<file path="config.mk">
export PLATFORM = ihp-sg13g2
export DESIGN_NAME = match_tally_flat
export DESIGN_NICKNAME = d
export VERILOG_FILES = /design/src/rtl/match_tally_if.sv /design/src/rtl/match_tally.sv /design/src/flat_wrapper.sv
export SDC_FILE = /design/constraint.sdc
export NUM_CORES = 1
export LEC_CHECK = 0
export ABC_AREA = 1
export BUFFER_PORTS_ARGS = -buffer_cell sg13g2_buf_2
export CAP_MARGIN = 20
export CORE_ASPECT_RATIO = 1.4
export CORE_MARGIN = 24
export CORE_UTILIZATION = 50
export CTS_CLUSTER_DIAMETER = 200
export CTS_CLUSTER_SIZE = 8
export DETAILED_ROUTE_END_ITERATION = 7
export GPL_TIMING_DRIVEN = 0
export PLACE_DENSITY = 0.71
export SYNTH_ARGS = -nofsm -noshare
export SYNTH_HDL_FRONTEND = slang
export SYNTH_SLANG_ARGS = --single-unit
</file>
<file path="constraint.sdc">
create_clock -name clk -period 6.16 [get_ports clk]
set_input_delay 0.616 -clock clk [delete_from_list [all_inputs] [get_ports clk]]
set_output_delay 0.616 -clock clk [all_outputs]
set_load 0.02 [all_outputs]
</file>
<file path="src/rtl/match_tally_if.sv">
// Read-port bundle for match_tally's history FIFO (first-word fall-through, valid/ready).
// MATCH_TALLY_TIMESTAMP_EN adds the rd_stamp head timestamp.
interface match_tally_if #(
  parameter int CNT_W = 8
) ();
  logic             rd_valid;
  logic             rd_ready;
  logic [1:0]       rd_who;
  logic [CNT_W-1:0] rd_seq;
`ifdef MATCH_TALLY_TIMESTAMP_EN
  logic [15:0]      rd_stamp;

  modport master (output rd_valid, output rd_who, output rd_seq, output rd_stamp, input rd_ready);
  modport slave  (input rd_valid, input rd_who, input rd_seq, input rd_stamp, output rd_ready);
`else
  modport master (output rd_valid, output rd_who, output rd_seq, input rd_ready);
  modport slave  (input rd_valid, input rd_who, input rd_seq, output rd_ready);
`endif
endinterface

</file>
<file path="src/rtl/match_tally.sv">
// Match statistics and result history following game_state: one event per GAMEOVER rise.
// Optional macro MATCH_TALLY_TIMESTAMP_EN stores a 16-bit cycle stamp with each history entry.
module match_tally #(
  parameter int DEPTH = 8,
  parameter int CNT_W = 8
) (
  input  logic             clk,
  input  logic             reset,
  input  logic             GAMEOVER,
  input  logic [1:0]       WHO,
  input  logic             tally_clr,
  match_tally_if.master    rd,
  output logic [CNT_W-1:0] match_count,
  output logic [CNT_W-1:0] w_wins,
  output logic [CNT_W-1:0] l_wins,
  output logic [CNT_W-1:0] streak,
  output logic [1:0]       streak_who,
  output logic             fifo_full,
  output logic             overflow,
  output logic             bad_who
);

  localparam int AW = (DEPTH > 1) ? $clog2(DEPTH) : 1;
  localparam int OW = AW + 1;
  localparam logic [OW-1:0] DEPTH_C = OW'(DEPTH);

  function automatic logic [CNT_W-1:0] sat_inc(input logic [CNT_W-1:0] v);
    if (v == {CNT_W{1'b1}}) begin
      sat_inc = v;
    end else begin
      sat_inc = v + CNT_W'(1);
    end
  endfunction

  logic             go_q, go_d;
  logic [CNT_W-1:0] match_count_q, match_count_d;
  logic [CNT_W-1:0] w_wins_q, w_wins_d;
  logic [CNT_W-1:0] l_wins_q, l_wins_d;
  logic [CNT_W-1:0] streak_q, streak_d;
  logic [1:0]       streak_who_q, streak_who_d;
  logic             overflow_q, overflow_d;
  logic             bad_who_q, bad_who_d;
  logic [AW-1:0]    wr_ptr_q, wr_ptr_d;
  logic [AW-1:0]    rd_ptr_q, rd_ptr_d;
  logic [OW-1:0]    count_q, count_d;
  logic [1:0]       mem_who_q [DEPTH];
  logic [1:0]       mem_who_d [DEPTH];
  logic [CNT_W-1:0] mem_seq_q [DEPTH];
  logic [CNT_W-1:0] mem_seq_d [DEPTH];
`ifdef MATCH_TALLY_TIMESTAMP_EN
  logic [15:0]      stamp_q, stamp_d;
  logic [15:0]      mem_stamp_q [DEPTH];
  logic [15:0]      mem_stamp_d [DEPTH];
`endif

  logic event_s, who_ok_s, pop_s, push_s, full_s, rd_valid_s;

  assign full_s     = (count_q == DEPTH_C);
  assign rd_valid_s = (count_q != {OW{1'b0}});

  // Event detection, statistics update and FIFO push/pop bookkeeping.
  always_comb begin
    go_d          = GAMEOVER;
    match_count_d = match_count_q;
    w_wins_d      = w_wins_q;
    l_wins_d      = l_wins_q;
    streak_d      = streak_q;
    streak_who_d  = streak_who_q;
    overflow_d    = overflow_q;
    bad_who_d     = bad_who_q;
    wr_ptr_d      = wr_ptr_q;
    rd_ptr_d      = rd_ptr_q;
    count_d       = count_q;
    mem_who_d     = mem_who_q;
    mem_seq_d     = mem_seq_q;
`ifdef MATCH_TALLY_TIMESTAMP_EN
    mem_stamp_d   = mem_stamp_q;
    stamp_d       = stamp_q + 16'd1;
`endif

    event_s  = GAMEOVER & ~go_q;
    who_ok_s = (WHO == 2'b10) | (WHO == 2'b01);
    pop_s    = rd_valid_s & rd.rd_ready;
    push_s   = event_s & who_ok_s & (~full_s | pop_s);

    if (tally_clr) begin
      // Clear wins over any coincident event; go_d still tracks GAMEOVER.
      match_count_d = {CNT_W{1'b0}};
      w_wins_d      = {CNT_W{1'b0}};
      l_wins_d      = {CNT_W{1'b0}};
      streak_d      = {CNT_W{1'b0}};
      streak_who_d  = 2'b00;
      overflow_d    = 1'b0;
      bad_who_d     = 1'b0;
      wr_ptr_d      = {AW{1'b0}};
      rd_ptr_d      = {AW{1'b0}};
      count_d       = {OW{1'b0}};
`ifdef MATCH_TALLY_TIMESTAMP_EN
      stamp_d       = 16'd0;
`endif
    end else begin
      if (event_s && who_ok_s) begin
        match_count_d = sat_inc(match_count_q);
        case (WHO)
          2'b10:   w_wins_d = sat_inc(w_wins_q);
          2'b01:   l_wins_d = sat_inc(l_wins_q);
          default: w_wins_d = w_wins_q;
        endcase
        if (WHO == streak_who_q) begin
          streak_d = sat_inc(streak_q);
        end else begin
          streak_who_d = WHO;
          streak_d     = CNT_W'(1);
        end
        if (push_s) begin
          mem_who_d[wr_ptr_q] = WHO;
          mem_seq_d[wr_ptr_q] = sat_inc(match_count_q);
`ifdef MATCH_TALLY_TIMESTAMP_EN
          mem_stamp_d[wr_ptr_q] = stamp_q;
`endif
          wr_ptr_d = wr_ptr_q + AW'(1);
        end else begin
          overflow_d = 1'b1;
        end
      end else if (event_s) begin
        bad_who_d = 1'b1;
      end else begin
        bad_who_d = bad_who_q;
      end

      if (pop_s) begin
        rd_ptr_d = rd_ptr_q + AW'(1);
      end else begin
        rd_ptr_d = rd_ptr_q;
      end

      case ({push_s, pop_s})
        2'b10:   count_d = count_q + OW'(1);
        2'b01:   count_d = count_q - OW'(1);
        default: count_d = count_q;
      endcase
    end
  end

  // State registers; async reset clears everything including the history storage.
  always_ff @(posedge clk or posedge reset) begin
    if (reset) begin
      go_q          <= 1'b0;
      match_count_q <= {CNT_W{1'b0}};
      w_wins_q      <= {CNT_W{1'b0}};
      l_wins_q      <= {CNT_W{1'b0}};
      streak_q      <= {CNT_W{1'b0}};
      streak_who_q  <= 2'b00;
      overflow_q    <= 1'b0;
      bad_who_q     <= 1'b0;
      wr_ptr_q      <= {AW{1'b0}};
      rd_ptr_q      <= {AW{1'b0}};
      count_q       <= {OW{1'b0}};
      for (int i = 0; i < DEPTH; i++) begin
        mem_who_q[i] <= 2'b00;
        mem_seq_q[i] <= {CNT_W{1'b0}};
`ifdef MATCH_TALLY_TIMESTAMP_EN
        mem_stamp_q[i] <= 16'd0;
`endif
      end
`ifdef MATCH_TALLY_TIMESTAMP_EN
      stamp_q       <= 16'd0;
`endif
    end else begin
      go_q          <= go_d;
      match_count_q <= match_count_d;
      w_wins_q      <= w_wins_d;
      l_wins_q      <= l_wins_d;
      streak_q      <= streak_d;
      streak_who_q  <= streak_who_d;
      overflow_q    <= overflow_d;
      bad_who_q     <= bad_who_d;
      wr_ptr_q      <= wr_ptr_d;
      rd_ptr_q      <= rd_ptr_d;
      count_q       <= count_d;
      mem_who_q     <= mem_who_d;
      mem_seq_q     <= mem_seq_d;
`ifdef MATCH_TALLY_TIMESTAMP_EN
      mem_stamp_q   <= mem_stamp_d;
      stamp_q       <= stamp_d;
`endif
    end
  end

  // Head-of-FIFO presentation; zeros while empty.
  always_comb begin
    rd.rd_valid = rd_valid_s;
    if (rd_valid_s) begin
      rd.rd_who = mem_who_q[rd_ptr_q];
      rd.rd_seq = mem_seq_q[rd_ptr_q];
    end else begin
      rd.rd_who = 2'b00;
      rd.rd_seq = {CNT_W{1'b0}};
    end
`ifdef MATCH_TALLY_TIMESTAMP_EN
    if (rd_valid_s) begin
      rd.rd_stamp = mem_stamp_q[rd_ptr_q];
    end else begin
      rd.rd_stamp = 16'd0;
    end
`endif
  end

  assign match_count = match_count_q;
  assign w_wins      = w_wins_q;
  assign l_wins      = l_wins_q;
  assign streak      = streak_q;
  assign streak_who  = streak_who_q;
  assign fifo_full   = full_s;
  assign overflow    = overflow_q;
  assign bad_who     = bad_who_q;

endmodule

</file>
<file path="src/flat_wrapper.sv">
// flat-port wrapper written by rule: the top's interface ports become plain ports
module match_tally_flat 
#(
  parameter int DEPTH = 8,
  parameter int CNT_W = 8
)
  (clk, reset, GAMEOVER, WHO, tally_clr, match_count, w_wins, l_wins, streak, streak_who, fifo_full, overflow, bad_who, rd_rd_valid, rd_rd_who, rd_rd_seq, rd_rd_ready);
  match_tally_if #(.CNT_W(CNT_W)) rd_i ();
  input  logic clk;
  input  logic reset;
  input  logic GAMEOVER;
  input  logic [1:0] WHO;
  input  logic tally_clr;
  output logic [CNT_W-1:0] match_count;
  output logic [CNT_W-1:0] w_wins;
  output logic [CNT_W-1:0] l_wins;
  output logic [CNT_W-1:0] streak;
  output logic [1:0] streak_who;
  output logic fifo_full;
  output logic overflow;
  output logic bad_who;
  output wire logic [$bits(rd_i.rd_valid)-1:0] rd_rd_valid;
  output wire logic [$bits(rd_i.rd_who)-1:0] rd_rd_who;
  output wire logic [$bits(rd_i.rd_seq)-1:0] rd_rd_seq;
  input wire logic [$bits(rd_i.rd_ready)-1:0] rd_rd_ready;
  assign rd_rd_valid = rd_i.rd_valid;
  assign rd_rd_who = rd_i.rd_who;
  assign rd_rd_seq = rd_i.rd_seq;
  assign rd_i.rd_ready = rd_rd_ready;
  match_tally #(.DEPTH(DEPTH), .CNT_W(CNT_W)) u_core (.clk(clk), .reset(reset), .GAMEOVER(GAMEOVER), .WHO(WHO), .tally_clr(tally_clr), .rd(rd_i), .match_count(match_count), .w_wins(w_wins), .l_wins(l_wins), .streak(streak), .streak_who(streak_who), .fifo_full(fifo_full), .overflow(overflow), .bad_who(bad_who));
endmodule
</file>
# Word-level counts from Yosys, hierarchy flattened

Cells that the tools add are included.

Add/subtract/negate cells: 8
Magnitude comparators: 3
Eq/ne operators: 16
Mux-type cells: 48
Bitwise gates (word level): 11
Reduce and logical (&&, ||, !) cells: 18

Operators with widths:

| operator            | count |
|---|---|
| $mux 8              | 22 |
| $bwmux 64           | 1 |
| $add 8x1->8 const B | 4 |
| $eq 8x8->1 const B  | 4 |
| $bmux 8 s3          | 1 |
| $demux 8 s3         | 1 |
| $bwmux 16           | 1 |
| $mux 3              | 5 |
| $mux 2              | 7 |
| $reduce_bool 2->1   | 6 |
| $ne 2x2->1 const B  | 5 |
| $reduce_and 2->1    | 5 |
| $reduce_and 3->1    | 3 |
| $ge 4x4->1 const B  | 2 |
| $not 3->4           | 2 |
| $pmux 4 s2          | 1 |
| $add 3x1->3 const B | 2 |
| $bmux 2 s3          | 1 |
| $demux 2 s3         | 1 |
| $mux 1              | 6 |
| $add 4x1->4 const B | 1 |
| $and 1x1->1         | 4 |
| $eq 2x1->1 const B  | 2 |
| $eq 2x2->1 const B  | 2 |
| other kinds (11)    | 15 |

Flip-flop bits (word level): 127
Word-level logic and storage cells: 131

# Depth between registers and ports, before layout

Gate-level depths: netlist of the first run.

Depth in word-level cells: 8
Gate-level depth with buffers: 14
Mapped depth without buffers: 13

# Least setup slack after synthesis of the first run

OpenSTA, ideal clock, no wires.

Path type: input -> register
From: in WHO[1]
To: reg u_core.mem_seq_q[41] (netlist bit)
Setup time: 0.126 ns
Data arrival time: 1.553 ns
Required time: 6.034 ns
Slack: 4.481 ns
Cell stages on the path: 11
Buffers on the path: 2
Path through: buf_8 xor2_1 nand2_2 inv_4 nand2_2 nor3_2 inv_2 nor3_2 buf_8 nand2_1 o21ai_1

Word-level cells in the longest chain between the ends: 5

RTL lines:

| item                                     | line               | source |
|---|---|---|
| start, declared                          | flat_wrapper.sv:12 | `input logic [1:0] WHO;` |
| $eq 2x2->1 or $eq 2x1->1 (tied branches) | match_tally.sv:82  | `who_ok_s = (WHO == 2'b10) \| (WHO == 2'b01);` |
| $or 1x1->1 *                             | match_tally.sv:82  |  |
| $and 1x1->1 (2 in series)                | match_tally.sv:84  | `push_s = event_s & who_ok_s & (~full_s \| pop_s);` |
| $reduce_and 3->1 (no line) *             | n/a                |  |
| end signal, assigned by index            | match_tally.sv:161 | `mem_seq_q[i] <= {CNT_W{1'b0}};` |
| end signal, assigned                     | match_tally.sv:182 | `mem_seq_q <= mem_seq_d;` |
| end, declared                            | match_tally.sv:48  | `logic [CNT_W-1:0] mem_seq_q [DEPTH];` |

Every way passes the cells marked *; elsewhere a longest branch is shown, timed or not.
A chain may end at the register's enable or synchronous reset.

# Final worst setup path of the first run

From: reg u_core.rd_ptr_q[0]
To: out rd_rd_seq[2]

Word-level cells in the longest chain between the ends: 5

RTL lines:

| item                                       | line               | source |
|---|---|---|
| start, declared                            | match_tally.sv:44  | `logic [AW-1:0] rd_ptr_q, rd_ptr_d;` |
| start signal, assigned                     | match_tally.sv:157 | `rd_ptr_q <= {AW{1'b0}};` |
| start signal, assigned                     | match_tally.sv:179 | `rd_ptr_q <= rd_ptr_d;` |
| $not 3->4 (not written as such)            | match_tally.sv:195 | `rd.rd_seq = mem_seq_q[rd_ptr_q];` |
| $bmux 8 s3                                 | match_tally.sv:195 |  |
| $mux 8 (not written as such) (2 in series) | match_tally.sv:195 |  |
| $mux 8                                     | match_tally.sv:193 | `if (rd_valid_s) begin` |
| end, declared                              | flat_wrapper.sv:24 | `output wire logic [$bits(rd_i.rd_seq)-1:0] rd_rd_seq;` |

No other way between the ends. The select of a mux whose other input is x is not followed.

==> reports/metrics.csv, run 1 <==
stage,metric,value,unit
outcome,outcome,"complete, but fails checks",
outcome,violations in the final reports,fanout limit,
synth,leading register cell type out of synthesis,dfrbpq_1,
synth,Yosys reg bits,127,
clock_tree,H-tree depth,5,
worst_setup_path,CP required,5.54,ns
placed_design,DP HPWL,20.5,mm
pwr,Overall Power,2610,uW
placed_design,Final Wtd Congestion,0.530,
sta,max-slew violation count,0,
sta,Fmax achieved,384,MHz
die,n_taps,0,
layout,Final #Nets,923,
sta,Slew Limit Headroom,85.7,%
clock_tree,CTS tree,done,
sta,RSZ-0062 raised after global routing,no,
die,Initial Utilization,51.9,%
synth,Yosys warnings,1,
layout,fin area,14000,um^2
clock_tree,clk sinks,127,
routing,routed wire length,26.6,mm
min_path,HP Class,reg -> reg,
worst_setup_path,startpoint class of the critical path,flop,
worst_setup_path,crit path capture type,primary output,
layout,"commonest non-fill, non-tap cells in the layout","127 x dfrbpq_1, 114 x inv_1, 109 x o21ai_1",
layout,Layout area overhead,20.6,%
worst_setup_path,Setup Crit Path Kind,reg -> out,
synth,mapped cell area,11600,um^2
routing,DRT iter0 DRCs,428,
clock_tree,Longest Clk Path Bufs,3,
routing,WL Metal4,1.86,mm
global_route,initial antenna violation count,0,
routing,drt pass-1 iters,4,
die,number of top-level design ports,55,
layout,share of cells above drive strength 1,16.2,%
global_route,vias in the first global route,5866,
layout,"most common cell after layout, fill and taps aside",dfrbpq_1,
worst_setup_path,slowest CP cell,buf_1,
clock_tree,Worst-Skew Late Latency,0.38,ns
sta,clock skew,0.0214,ns
routing,via/cell ratio,6.47,
routing,routed vias,5917,
placed_design,placed cell areas,12500,um^2
clock_tree,Post-CTS Setup Inserts,0,
clock_tree,Clock transition at path regs,0.02,ns
sta,Final setup viols,0,
sta,crit share post-route,42.3,%
routing,Metal2 wire length,14.1,mm
sta,Worst Tran Pin Value,0.358,ns
clock_tree,Post-CTS Resized,0,
routing,post-route ant nets,0,
die,die area,40300,um^2
sta,max-fanout violation count,1,
global_route,largest net degree at the start of global routing,17,
clock_tree,CTS Buf Count,49,
sta,"Hold Violations, Final",0,
synth,Synth area leaders,"dfrbpq_1 54%, o21ai_1 8.5%, nand2_1 6.7%",
worst_setup_path,worst-path fanout max,8,
synth,post-synth top area cell,dfrbpq_1,
pwr,pwr/cell area,187,nW/um^2
clock_tree,Hold Buf Count CTS,0,
worst_setup_path,CP peak stage delay,0.25,ns
synth,Syn Inst Count,757,
synth,post-synth net total,764,
die,chip height,228,um
global_route,GRT Util Overall,9.17,%
worst_setup_path,worst-path cell chain,buf_1 -> inv_1 -> buf_1 -> buf_1 -> buf_1 -> o21ai_1 -> o21ai_1 -> o21ai_1 -> a21oi_1 -> buf_2,
routing,Metal3 routed WL,10.6,mm
synth,Yosys cell types,29,
synth,Post-Syn Area per Cell,15.3,um^2
job,max cap viols,0,
die,FP Rows,46,
global_route,gr ovfl total,0,
global_route,first-pass GRT wire length,41.1,mm
die,core box area,22300,um^2
placed_design,IO Port Bufs,51,
sta,setup tns final,0,ns
synth,Synth top area share,53.8,%
synth,sequential share of the synthesized area,53.8,%
sta,min Tclk post-route,2.60,ns
pwr,Max VDD drop,0.00277,V
worst_setup_path,"most used cell, CP",buf_1,
layout,# diodes,0,
die,Die W,177,um
routing,WL per Instance,29.0,um
routing,residual DRC count,0,
pwr,Static Leak,0.617,uW
clock_tree,Root Driver,buf_8,
worst_setup_path,WP data arrival,1.99,ns
flip-flops by register name (all words and copies together), names as in the netlist, 3 cells and up:
signal,count
u_core.rd_ptr_q,3
u_core.wr_ptr_q,3
u_core.streak,8
u_core.mem_who_q,16
u_core.w_wins,8
u_core.match_count,8
u_core.count_q,4
u_core.mem_seq_q,64
u_core.l_wins,8
cell usage after synthesis, types with 6 or more instances:
master      n
buf_1      22
nand2_1   107
nor2_1     51
nand2_2    12
a21oi_1    85
buf_2      10
nor2b_1     6
a22oi_1     8
mux2_1     16
o21ai_1   109
nor2_2      6
inv_1     113
dfrbpq_1  127
nand3_1    25
nor3_1     19
critical path, delay by kind of cell, from the launching register on:
kind	cells	cell delay, ns
compound gates	4	0.47
flops	1	0.16
buf+inv	6	0.99
through the flow:
stage / util, % / hold slack (ns) / std cells / setup slack, ns
6_report: 62.6 / 0.297 / 915 / 3.56
5_1_grt: 62.6 / 0.273 / 915 / 3.46
4_1_cts: 62.6 / 0.296 / 915 / 3.59
3_5_place_dp: 55.9 / 0.287 / 865 / 3.88
3_3_place_gp: 54.0 / 0.278 / 808 / 2.37
2_1_floorplan: - / 0.266 / 757 / 3.16
where the power goes:
part,switching [uW],internal (uW),total (uW)
logic,222,114,335
registers,17.9,1170,1190
clock network,311,769,1080
total,551,2060,2610
cell families (layout without fill, tap and decap cells):
family / after synthesis / after routing / synth area share [%]
AO/OA/AOI/OAI: 207 / 207 / 16.5
XOR/XNOR: 5 / 5 / 0.627
buffers and inverters: 160 / 318 / 9.41
flip-flops: 127 / 127 / 53.8
multiplexers: 16 / 16 / 2.51
AND/OR/NAND/NOR: 242 / 242 / 17.2
path summary, 6_finish.rpt:
check | startpoint | endpoint | slack [ns] | cells after the start
setup / recovery | u_core.rd_ptr_q[0] | rd_rd_seq[2] | 3.56 | 10
setup reg to reg | u_core.count_q[0] | u_core.mem_seq_q[54] | 4.23 | 13
hold reg to reg | u_core.mem_seq_q[48] | u_core.mem_seq_q[48] | 0.30 | 2
hold / removal | u_core.mem_seq_q[48] | u_core.mem_seq_q[48] | 0.30 | 2
max in group asynchronous | reset | u_core.streak[0] | 4.81 | 5
min in group asynchronous | reset | u_core.mem_seq_q[35] | 0.73 | 3
per-layer routing:
metal	vias to the layer above	track usage, %	share of wire, %
Metal5	-	0	0.060
Metal4	4	0.628	7.0
Metal3	262	12.8	40
Metal2	2773	24.7	53
Metal1	2878	-	-
layout make-up:
| cell class | count | area, um^2 |
|---|---|---|
| repair buffers | 108 | 876 |
| multi-input cells | 470 | 4260 |
| inverters | 119 | 662 |
| clock inverters | 1 | 5.44 |
| fillers | 1122 | 8320 |
| clock buffers | 49 | 1500 |
| flip-flops and latches | 127 | 6220 |
| plain buffers | 41 | 426 |
(Power assumes the default switching activity.)
==> run 2: changes to the inputs <==
==> constraint.sdc (replaced) <==
create_clock -name clk -period 2.4 [get_ports clk]
set_input_delay 0.24 -clock clk [delete_from_list [all_inputs] [get_ports clk]]
set_output_delay 0.24 -clock clk [all_outputs]
set_load 0.02 [all_outputs]
==> run 2 against run 1 <==
The run still ends with fanout limit unresolved; final area is 0.18% higher; clock skew is 0.0038 ns lower; sequential power grew to 2.6 times the previous value; critical path depth stayed put; power grew to 2.6 times the previous value; sequential share of layout area is 0.081 points lower; hold slack worse by 0.23 ns; critical endpoint unchanged; largest cell class unchanged; largest power group unchanged.
==> reports/metrics.csv, run 2 (synthesized netlist as in run 1, its figures left out) <==
stage,metric,value,unit
layout,"commonest non-fill, non-tap cells in the layout","127 x dfrbpq_1, 113 x inv_1, 109 x o21ai_1",
sta,crit share post-route,93.4,%
clock_tree,CTS Buf Count,49,
clock_tree,Root Driver,buf_8,
pwr,Combinational Power Share,12.9,%
min_path,HP Class,in -> reg,
sta,RSZ-0062 raised after global routing,no,
clock_tree,H-tree depth,5,
sta,Final setup viols,0,
sta,Slew Limit Headroom,86.0,%
pwr,switching part of the total,21.0,%
die,n_taps,0,
worst_setup_path,WP data arrival,2.00,ns
clock_tree,clk sinks,127,
routing,WL per Instance,28.9,um
sta,min Tclk post-route,2.24,ns
sta,setup tns final,0,ns
layout,FILL cells,1137,
layout,Reg with most FFs,u_core.mem_seq_q,
worst_setup_path,crit path capture type,primary output,
sta,max-fanout violation count,1,
pwr,pwr/cell area,478,nW/um^2
global_route,global routing usage on Metal3,12.8,%
outcome,violations in the final reports,fanout limit,
pwr,Max VDD drop,0.00648,V
die,core box area,22300,um^2
pwr,Clock power frac,41.4,%
die,Initial Utilization,51.9,%
routing,residual DRC count,0,
job,max cap viols,0,
routing,post-route ant nets,0,
pwr,internal power,5280,uW
worst_setup_path,startpoint class of the critical path,flop,
sta,"Hold Violations, Final",0,
global_route,largest net degree at the start of global routing,17,
sta,clock skew,0.0176,ns
clock_tree,Clock transition at path regs,0.02,ns
clock_tree,CTS tree,done,
clock_tree,Longest Clk Path Bufs,3,
worst_setup_path,worst-path fanout max,8,
routing,routed wire length,26.5,mm
pwr,Net Switching,1400,uW
worst_setup_path,worst-path cell chain,buf_1 -> inv_1 -> buf_1 -> buf_1 -> buf_1 -> o21ai_1 -> o21ai_1 -> o21ai_1 -> a21oi_1 -> buf_2,
sta,max-slew violation count,0,
clock_tree,Worst-Skew Late Latency,0.37,ns
layout,Layout area overhead,20.8,%
layout,share of cells above drive strength 1,16.2,%
sta,Worst Tran Pin Value,0.350,ns
global_route,GR Util Metal2,24.1,%
layout,# diodes,0,
worst_setup_path,slowest CP cell,buf_1,
die,die area,40300,um^2
sta,worst setup margin,0.158,ns
placed_design,IO Port Bufs,51,
routing,routed vias,5947,
global_route,GR peak layer,Metal2,
global_route,gr ovfl total,0,
routing,DRT iter0 DRCs,425,
clock_tree,Post-CTS Setup Inserts,0,
global_route,first-pass GRT wire length,40.7,mm
die,chip height,228,um
layout,Largest regs,"u_core.mem_seq_q: 64 flops, u_core.mem_who_q: 16 flops",
placed_design,Place WS,0.518,ns
placed_design,DP HPWL,20.2,mm
global_route,vias in the first global route,5771,
global_route,Metal4 usage,0.381,%
die,Die W,177,um
layout,"most common cell after layout, fill and taps aside",dfrbpq_1,
layout,Final #Nets,925,
routing,via/cell ratio,6.49,
worst_setup_path,"most used cell, CP",buf_1,
die,FP Rows,46,
layout,max FFs per register,64,
global_route,initial antenna violation count,0,
outcome,outcome,"complete, but fails checks",
pwr,Static Leak,0.615,uW
die,number of top-level design ports,55,
pwr,sequential power share,45.7,%
worst_setup_path,Setup Crit Path Kind,reg -> out,
worst_setup_path,CP required,2.16,ns
routing,drt pass-1 iters,4,
global_route,GRT Util Overall,8.99,%
sta,Fmax achieved,446,MHz
worst_setup_path,CP peak stage delay,0.26,ns
placed_design,Final Wtd Congestion,0.508,
==> run 2: cell count changes in the layout (fill, tap and decap cells not counted) <==
cell           delta
buf_1             +1
dlygate4sd3_1     +1
inv_1             -1
inv_2             +1
==> run 2: repair_timing <==
| action | 4_1_cts | 5_1_grt |
|---|---|---|
| hold endpoints to repair | 1 | 0 |
| resized for setup | 0 | 0 |
| hold buffers | 1 | 0 |
==> run 2: path summary, 6_finish.rpt <==
path / startpoint / to / slack (ns) / cells past startpoint
max reg2reg: u_core.count_q[0] / u_core.mem_seq_q[54] / 0.49 / 13
min reg2reg: u_core.mem_who_q[0] / u_core.mem_who_q[0] / 0.29 / 2
min: WHO[0] / u_core.mem_who_q[8] / 0.07 / 3
min in group asynchronous: reset / u_core.mem_seq_q[35] / 0.46 / 4
max in group asynchronous: reset / u_core.w_wins[5] / 1.31 / 6
max: u_core.rd_ptr_q[0] / rd_rd_seq[2] / 0.16 / 10
==> run 2: metal layers <==
layer / share of wire, % / wire length, um
Metal2: 52 / 13900
Metal3: 41 / 10800
Metal4: 6.9 / 1820
Metal5: 0.076 / 20
==> run 2: worst max-delay path, delay by kind of cell (launching register included) <==
kind	cells	cell delay, ns
compound gates	4	0.47
buf+inv	6	1.00
flops	1	0.16
==> run 2: power by group through the flow <==
| stage | combinational, uW | sequential, uW | clock, uW |
|---|---|---|---|
| after floorplan | 536 | 3070 | 0 |
| after global placement | 782 | 3080 | 0 |
| after detailed placement | 846 | 3080 | 0 |
| after CTS | 856 | 3060 | 2770 |
| after global routing | 946 | 3070 | 2880 |
| final | 862 | 3060 | 2760 |
==> run 2: final cells by class <==
| cell class | instances | area, um^2 | area share [%] |
|---|---|---|---|
| Timing Repair Buffer | 110 | 900 | 6.43 |
| Buffer | 41 | 426 | 3.05 |
| Sequential cell | 127 | 6220 | 44.5 |
| Clock buffer | 49 | 1500 | 10.8 |
| Multi-Input combinational cell | 470 | 4260 | 30.5 |
| Inverter | 119 | 664 | 4.75 |
| Clock inverter | 1 | 5.44 | 0.0389 |
==> run 2: stage by stage <==
step	hold WS (ns)	utilization, %	total power [uW]	cell area [um^2]	instances
after floorplan	0.266	-	3610	11600	757
after CTS	0.0522	62.8	6680	14000	917
after detailed placement	0.281	55.9	3920	12500	866
final	0.0687	62.8	6680	14000	917
after global placement	0.278	54.0	3860	12000	808
after global routing	0.0412	62.8	6890	14000	917
